**config.mk**
```make
export PLATFORM = asap7
export DESIGN_NAME = gate_stream_scheduler_flat
export DESIGN_NICKNAME = d
export VERILOG_FILES = /design/src/rtl/gate_stream_if.sv /design/src/rtl/gate_stream_scheduler.sv /design/src/flat_wrapper.sv
export SDC_FILE = /design/constraint.sdc
export NUM_CORES = 1
export LEC_CHECK = 0
export BUFFER_PORTS_ARGS = -buffer_cell BUFx2_ASAP7_75t_R
export CORE_AREA = 1 1 8.2 11.2
export CORNER = BC
export CTS_CLUSTER_SIZE = 14
export DETAILED_ROUTE_END_ITERATION = 12
export DIE_AREA = 0 0 9.2 12.2
export PLACE_DENSITY = 0.62
export SKIP_LAST_GASP = 1
export SYNTH_ARGS = -nofsm -noshare
export SYNTH_HDL_FRONTEND = slang
export SYNTH_SLANG_ARGS = --single-unit
```
**constraint.sdc**
```tcl
# times in ps, capacitances in fF
create_clock -name clk -period 260 [get_ports clk]
set_clock_uncertainty 5 [all_clocks]
set_input_delay 13 -clock clk [delete_from_list [all_inputs] [get_ports clk]]
set_output_delay 13 -clock clk [all_outputs]
set_load 1 [all_outputs]
```
**src/rtl/gate_stream_if.sv**
```systemverilog
// Signal bundle around gate_stream_scheduler: run control, upstream cell stream,
// serial gate decoder handshake and the matrix offer to the state-vector multiplier.
interface gate_stream_if #(
  parameter int unsigned NUMBER_BITS = 37,
  parameter int unsigned COUNT_BITS  = 8
);
  logic                          start;
  logic [COUNT_BITS-1:0]         gate_count;
  logic                          busy;
  logic                          done;
  logic                          error;
  logic [COUNT_BITS-1:0]         gate_index;

  logic                          src_valid;
  logic signed [NUMBER_BITS-1:0] src_data;
  logic                          src_ready;

  logic                          dec_reset;
  logic signed [NUMBER_BITS-1:0] dec_cell;
  logic                          dec_ready;
  logic                          dec_needs_number;
  logic                          dec_done;

  logic                          apply_valid;
  logic                          apply_ready;

  modport slave (
    input  start, gate_count, src_valid, src_data, dec_needs_number, dec_done, apply_ready,
    output busy, done, error, gate_index, src_ready, dec_reset, dec_cell, dec_ready, apply_valid
  );

  modport master (
    output start, gate_count, src_valid, src_data, dec_needs_number, dec_done, apply_ready,
    input  busy, done, error, gate_index, src_ready, dec_reset, dec_cell, dec_ready, apply_valid
  );
endinterface

```
**src/rtl/gate_stream_scheduler.sv**
```systemverilog
// Sequences the serial 2x2 gate decoder over a run of gates. Optional source-stall
// fault detection is compiled in with the GATE_TIMEOUT_EN macro.
module gate_stream_scheduler #(
  parameter int unsigned NUMBER_BITS    = 37,
  parameter int unsigned COUNT_BITS     = 8,
  parameter int unsigned TIMEOUT_CYCLES = 1024
) (
  input logic          clk,
  input logic          reset_n,
  gate_stream_if.slave bus
);

`ifdef GATE_TIMEOUT_EN
  typedef enum logic [2:0] {StIdle, StClear, StLoad, StApply, StFault} state_e;
  localparam int unsigned StallBits = $clog2(TIMEOUT_CYCLES + 1);
  logic [StallBits-1:0] stall_q, stall_d;
`else
  typedef enum logic [1:0] {StIdle, StClear, StLoad, StApply} state_e;
`endif

  state_e                state_q, state_d;
  logic [COUNT_BITS-1:0] count_q, count_d;
  logic [COUNT_BITS-1:0] index_q, index_d;
  logic                  credit_q, credit_d;
  logic                  done_q, done_d;

  logic src_ready;
  logic xfer;
  logic apply_hs;
  logic last_gate;

  // Credit remembers a decoder request that arrived while the source had nothing to give.
  assign src_ready = reset_n && (state_q == StLoad) && (credit_q || bus.dec_needs_number);
  assign xfer      = src_ready && bus.src_valid;
  assign apply_hs  = reset_n && (state_q == StApply) && bus.apply_ready;
  assign last_gate = (index_q == count_q - COUNT_BITS'(1));

  always_comb begin
    state_d  = state_q;
    count_d  = count_q;
    index_d  = index_q;
    credit_d = credit_q;
    done_d   = 1'b0;
`ifdef GATE_TIMEOUT_EN
    stall_d  = '0;
`endif
    unique case (state_q)
      StIdle: begin
        credit_d = 1'b0;
        if (bus.start) begin
          if (bus.gate_count != '0) begin
            count_d = bus.gate_count;
            index_d = '0;
            state_d = StClear;
          end else begin
            done_d = 1'b1;
          end
        end
      end
      StClear: begin
        credit_d = 1'b0;
        state_d  = StLoad;
      end
      StLoad: begin
        if (xfer) begin
          credit_d = 1'b0;
        end else if (bus.dec_needs_number) begin
          credit_d = 1'b1;
        end
        if (bus.dec_done) begin
          credit_d = 1'b0;
          state_d  = StApply;
        end
`ifdef GATE_TIMEOUT_EN
        else if (src_ready && !bus.src_valid) begin
          stall_d = stall_q + 1'b1;
          if (stall_q == StallBits'(TIMEOUT_CYCLES - 1)) begin
            state_d = StFault;
          end
        end
`endif
      end
      StApply: begin
        if (apply_hs) begin
          if (last_gate) begin
            state_d = StIdle;
            done_d  = 1'b1;
          end else begin
            index_d = index_q + 1'b1;
            state_d = StClear;
          end
        end
      end
      default: begin
        state_d = state_q;
      end
    endcase
  end

  always_ff @(posedge clk) begin
    if (!reset_n) begin
      state_q  <= StIdle;
      count_q  <= '0;
      index_q  <= '0;
      credit_q <= 1'b0;
      done_q   <= 1'b0;
`ifdef GATE_TIMEOUT_EN
      stall_q  <= '0;
`endif
    end else begin
      state_q  <= state_d;
      count_q  <= count_d;
      index_q  <= index_d;
      credit_q <= credit_d;
      done_q   <= done_d;
`ifdef GATE_TIMEOUT_EN
      stall_q  <= stall_d;
`endif
    end
  end

  // Outputs are forced low while reset is asserted; the decoder is held in reset alongside.
  assign bus.src_ready   = src_ready;
  assign bus.dec_ready   = xfer;
  assign bus.dec_cell    = reset_n ? bus.src_data : '0;
  assign bus.dec_reset   = !reset_n || (state_q == StClear);
  assign bus.apply_valid = reset_n && (state_q == StApply);
  assign bus.gate_index  = reset_n ? index_q : '0;
  assign bus.busy        = reset_n && (state_q inside {StClear, StLoad, StApply});
  assign bus.done        = reset_n && done_q;
`ifdef GATE_TIMEOUT_EN
  assign bus.error       = reset_n && (state_q == StFault);
`else
  assign bus.error       = 1'b0;
`endif

endmodule

```
**src/flat_wrapper.sv**
```systemverilog
// flat-port wrapper written by rule: the top's interface ports become plain ports
module gate_stream_scheduler_flat 
#(
  parameter int unsigned NUMBER_BITS    = 37,
  parameter int unsigned COUNT_BITS     = 8,
  parameter int unsigned TIMEOUT_CYCLES = 1024
)
  (clk, reset_n, bus_start, bus_gate_count, bus_src_valid, bus_src_data, bus_dec_needs_number, bus_dec_done, bus_apply_ready, bus_busy, bus_done, bus_error, bus_gate_index, bus_src_ready, bus_dec_reset, bus_dec_cell, bus_dec_ready, bus_apply_valid);
  gate_stream_if #(.NUMBER_BITS(NUMBER_BITS), .COUNT_BITS(COUNT_BITS)) bus_i ();
  input logic clk;
  input logic reset_n;
  input wire logic [$bits(bus_i.start)-1:0] bus_start;
  input wire logic [$bits(bus_i.gate_count)-1:0] bus_gate_count;
  input wire logic [$bits(bus_i.src_valid)-1:0] bus_src_valid;
  input wire logic [$bits(bus_i.src_data)-1:0] bus_src_data;
  input wire logic [$bits(bus_i.dec_needs_number)-1:0] bus_dec_needs_number;
  input wire logic [$bits(bus_i.dec_done)-1:0] bus_dec_done;
  input wire logic [$bits(bus_i.apply_ready)-1:0] bus_apply_ready;
  output wire logic [$bits(bus_i.busy)-1:0] bus_busy;
  output wire logic [$bits(bus_i.done)-1:0] bus_done;
  output wire logic [$bits(bus_i.error)-1:0] bus_error;
  output wire logic [$bits(bus_i.gate_index)-1:0] bus_gate_index;
  output wire logic [$bits(bus_i.src_ready)-1:0] bus_src_ready;
  output wire logic [$bits(bus_i.dec_reset)-1:0] bus_dec_reset;
  output wire logic [$bits(bus_i.dec_cell)-1:0] bus_dec_cell;
  output wire logic [$bits(bus_i.dec_ready)-1:0] bus_dec_ready;
  output wire logic [$bits(bus_i.apply_valid)-1:0] bus_apply_valid;
  assign bus_i.start = bus_start;
  assign bus_i.gate_count = bus_gate_count;
  assign bus_i.src_valid = bus_src_valid;
  assign bus_i.src_data = bus_src_data;
  assign bus_i.dec_needs_number = bus_dec_needs_number;
  assign bus_i.dec_done = bus_dec_done;
  assign bus_i.apply_ready = bus_apply_ready;
  assign bus_busy = bus_i.busy;
  assign bus_done = bus_i.done;
  assign bus_error = bus_i.error;
  assign bus_gate_index = bus_i.gate_index;
  assign bus_src_ready = bus_i.src_ready;
  assign bus_dec_reset = bus_i.dec_reset;
  assign bus_dec_cell = bus_i.dec_cell;
  assign bus_dec_ready = bus_i.dec_ready;
  assign bus_apply_valid = bus_i.apply_valid;
  gate_stream_scheduler #(.NUMBER_BITS(NUMBER_BITS), .COUNT_BITS(COUNT_BITS), .TIMEOUT_CYCLES(TIMEOUT_CYCLES)) u_core (.clk(clk), .reset_n(reset_n), .bus(bus_i));
endmodule
```
==> results.py <==
metrics = {
    "clock_network": {
        "cts_root_buf": "BUFx2",
        "cts-buffers-inserted": 3,
        "clock_path_buffers": 2,
        "cts_setup_buffers": 0,
        "cts_tree": "done",
        "cts.sinks": 20,
        "postCtsResizedCells": 0,
        "path_clk_slew_ps": 27,
        "clk_latency_ps": 35,
        "cts-htree-levels": 1,
        "hold_buffers": 12,
    },
    "timing": {
        "fmax_ghz": 4.30,
        "slew_headroom_pct": 65.8,
        "maxSlewViolCount": 0,
        "tns_ps": 0,
        "worst_pin_slew_ps": 109,
        "period_minus_slack_ps": 232,
        "setup_viol": 0,
        "period_share_pct": 89.4,
        "rsz0062_at_grt": "false",
        "hold_viol": 0,
        "worst_slack_ps": 27.6,
    },
    "power": {
        "leakagePower_nw": 22.6,
        "powerDensity_nw_per_um2": 9500,
        "ir_drop_mv": 2.07,
    },
    "layout": {
        "drive_gt1_share_pct": 69.1,
        "fillers": 413,
        "antenna_cells": 0,
        "fin_nets": 370,
        "area_growth_pct": 41.4,
        "final_common_cell": "BUFx2",
        "layout_common_cells": "BUFx2 (117), AND2x2 (57), DFFHQNx1 (20)",
    },
    "placed_design": {
        "pre_cts_slack_ps": 30.0,
        "place.gp.congestion": 0.519,
        "dp_hpwl_um": 478,
        "numPortBuffers": 102,
    },
    "synth": {
        "synthTopCellsByArea": "DFFHQNx1 (24%), AND2x2 (21%), OA211x2 (4.8%)",
        "synth_top_area_cell": "DFFHQNx1",
        "syn_area_um2": 24.1,
        "syn_avg_cell_area_um2": 0.115,
        "syn-num-nets": 262,
        "ys_ff_latch": 20,
        "synth_cell_types": 30,
        "yosysSeqAreaShare_pct": 24.2,
        "ys.warnings.count": 1,
        "synth_top_area_share_pct": 24.2,
        "postSynthCellCount": 210,
    },
    "critical_path": {
        "slowest_stage": "DFFHQNx1",
        "cp_cell_sequence": "AND3x1 > XNOR2x2 > OA21x2 > OA211x2 > AO31x2 > OR4x1 > OAI21x1",
        "cp-startpoint": "u_core.count_q[0]",
        "timing.rr.start": "u_core.count_q[0]",
        "start_kind": "register",
        "required_ps": 280,
        "crit_path_end_kind": "register",
        "crit_type": "reg -> reg",
        "worst-path-max-fanout": 13,
        "critPathMaxStageDelay_ps": 52,
        "arrival_ps": 252,
    },
    "drt": {
        "drtIter0Drc": 60,
        "wl_per_cell_um": 1.49,
        "drc": 0,
        "via_per_inst": 5.38,
        "wirelength_um": 583,
        "ant_nets": 0,
        "first_pass_iters": 3,
        "vias": 2104,
    },
    "grt": {
        "grt_pass1_wl_um": 946,
        "overflow": 0,
        "grtUsageTotal_pct": 6.31,
        "grt_max_degree": 67,
        "grt_pass1_vias": 2120,
    },
    "floorplanning": {
        "io_pins": 104,
        "die_x_um": 9.20,
        "start_util_pct": 33.8,
        "core-area_um2": 71.2,
        "die-area_um2": 112,
        "rows": 37,
        "dieHeight_um": 12.2,
    },
    "hold_path": {
        "hp-class": "in -> reg",
        "hold_start": "bus_gate_count[6]",
    },
    "run_status": {
        "status": "completed",
    },
    "flow_run": {
        "cap_violations": 0,
    },
}
==> registers in the layout (all words and copies together), names as in the netlist <==
name,cells
u_core.state_q,2
u_core.credit_q,1
u_core.done_q,1
u_core.count_q,8
u_core.index_q,8
==> synth_stat cells <==
library cell / number
AND2x2: 57
DFFHQNx1: 20
INVx1: 16
BUFx2: 14
NAND2x1: 12
OA21x2: 11
AND3x1: 10
OA211x2: 10
NOR2x1: 9
OR3x1: 7
XNOR2x2: 5
AO21x1: 4
NOR3x1: 4
OAI21x1: 4
OR4x1: 4
XOR2x2: 4
AO22x1: 3
AND2x4: 2
OA31x2: 2
OR2x2: 2
AND5x1: 1
AO31x2: 1
AO32x1: 1
AOI211x1: 1
AOI22x1: 1
BUFx3: 1
BUFx6f: 1
NAND2x2: 1
OR5x2: 1
TIELOx1: 1
==> per-stage QoR <==
stage / instance area, µm² / util (%) / hold slack, ps / power [mW] / instances
after floorplan: 24.1 / - / 14.8 / 0.227 / 210
after global placement: 32.9 / 46.2 / 28.3 / 0.262 / 375
after detailed placement: 32.9 / 46.2 / 28.5 / 0.263 / 375
after CTS: 34.1 / 47.9 / 3.27 / 0.326 / 391
after global routing: 34.1 / 47.9 / 2.59 / 0.335 / 391
final: 34.1 / 47.9 / 3.36 / 0.324 / 391
==> report_power, final <==
| group | internal (mW) | total [mW] | leakage (nW) | switching [mW] |
|---|---|---|---|---|
| Combinational | 0.0779 | 0.129 | 19.1 | 0.0509 |
| Sequential | 0.124 | 0.132 | 3.27 | 0.00806 |
| Clock | 0.0250 | 0.0630 | 0.217 | 0.0381 |
| Total | 0.227 | 0.324 | 22.6 | 0.0971 |
==> worst paths after layout <==
check	endpoint	slack, ps	cells after the start
max reg2reg	u_core.index_q[7]	28	7
min reg2reg	u_core.index_q[7]	35	1
min	u_core.count_q[6]	3	3
max	u_core.index_q[7]	28	7
==> logic make-up after synthesis <==
logic type,count (synthesis),share of synthesized area [%]
compound gates,38,19.1
simple gates,110,42.4
flops,20,24.2
other cells,1,0.181
xor+xnor,9,5.99
buf+inv,32,8.11
==> worst max-delay path, delay by kind of cell (launching register included) <==
family	cells	cell delay [ps]
xor+xnor	1	27
compound gates	4	76
simple gates	2	61
flops	1	52
==> per-layer routing <==
layer | routed length (µm) | vias up | part of all wire (%) | track usage, %
M7 | 0 | - | 0 | 0
M4 | 64 | 36 | 11 | 2.40
M2 | 226 | 1027 | 39 | 13.9
M3 | 262 | 139 | 45 | 12.3
M1 | - | 902 | - | -
M6 | 0 | 0 | 0 | 0
M5 | 31 | 0 | 5.3 | 2.13
==> final cells by class <==
| class | count | area (µm²) | share of cell area [%] |
|---|---|---|---|
| multi-input combinational | 157 | 16.3 | 47.7 |
| tie | 1 | 0.0437 | 0.128 |
| timing repair buffer | 119 | 8.75 | 25.7 |
| inverter | 16 | 0.700 | 2.05 |
| clock buffer | 4 | 0.335 | 0.984 |
| tap | 74 | 2.16 | 6.33 |
| sequential | 20 | 5.83 | 17.1 |
(Power assumes the default switching activity.)
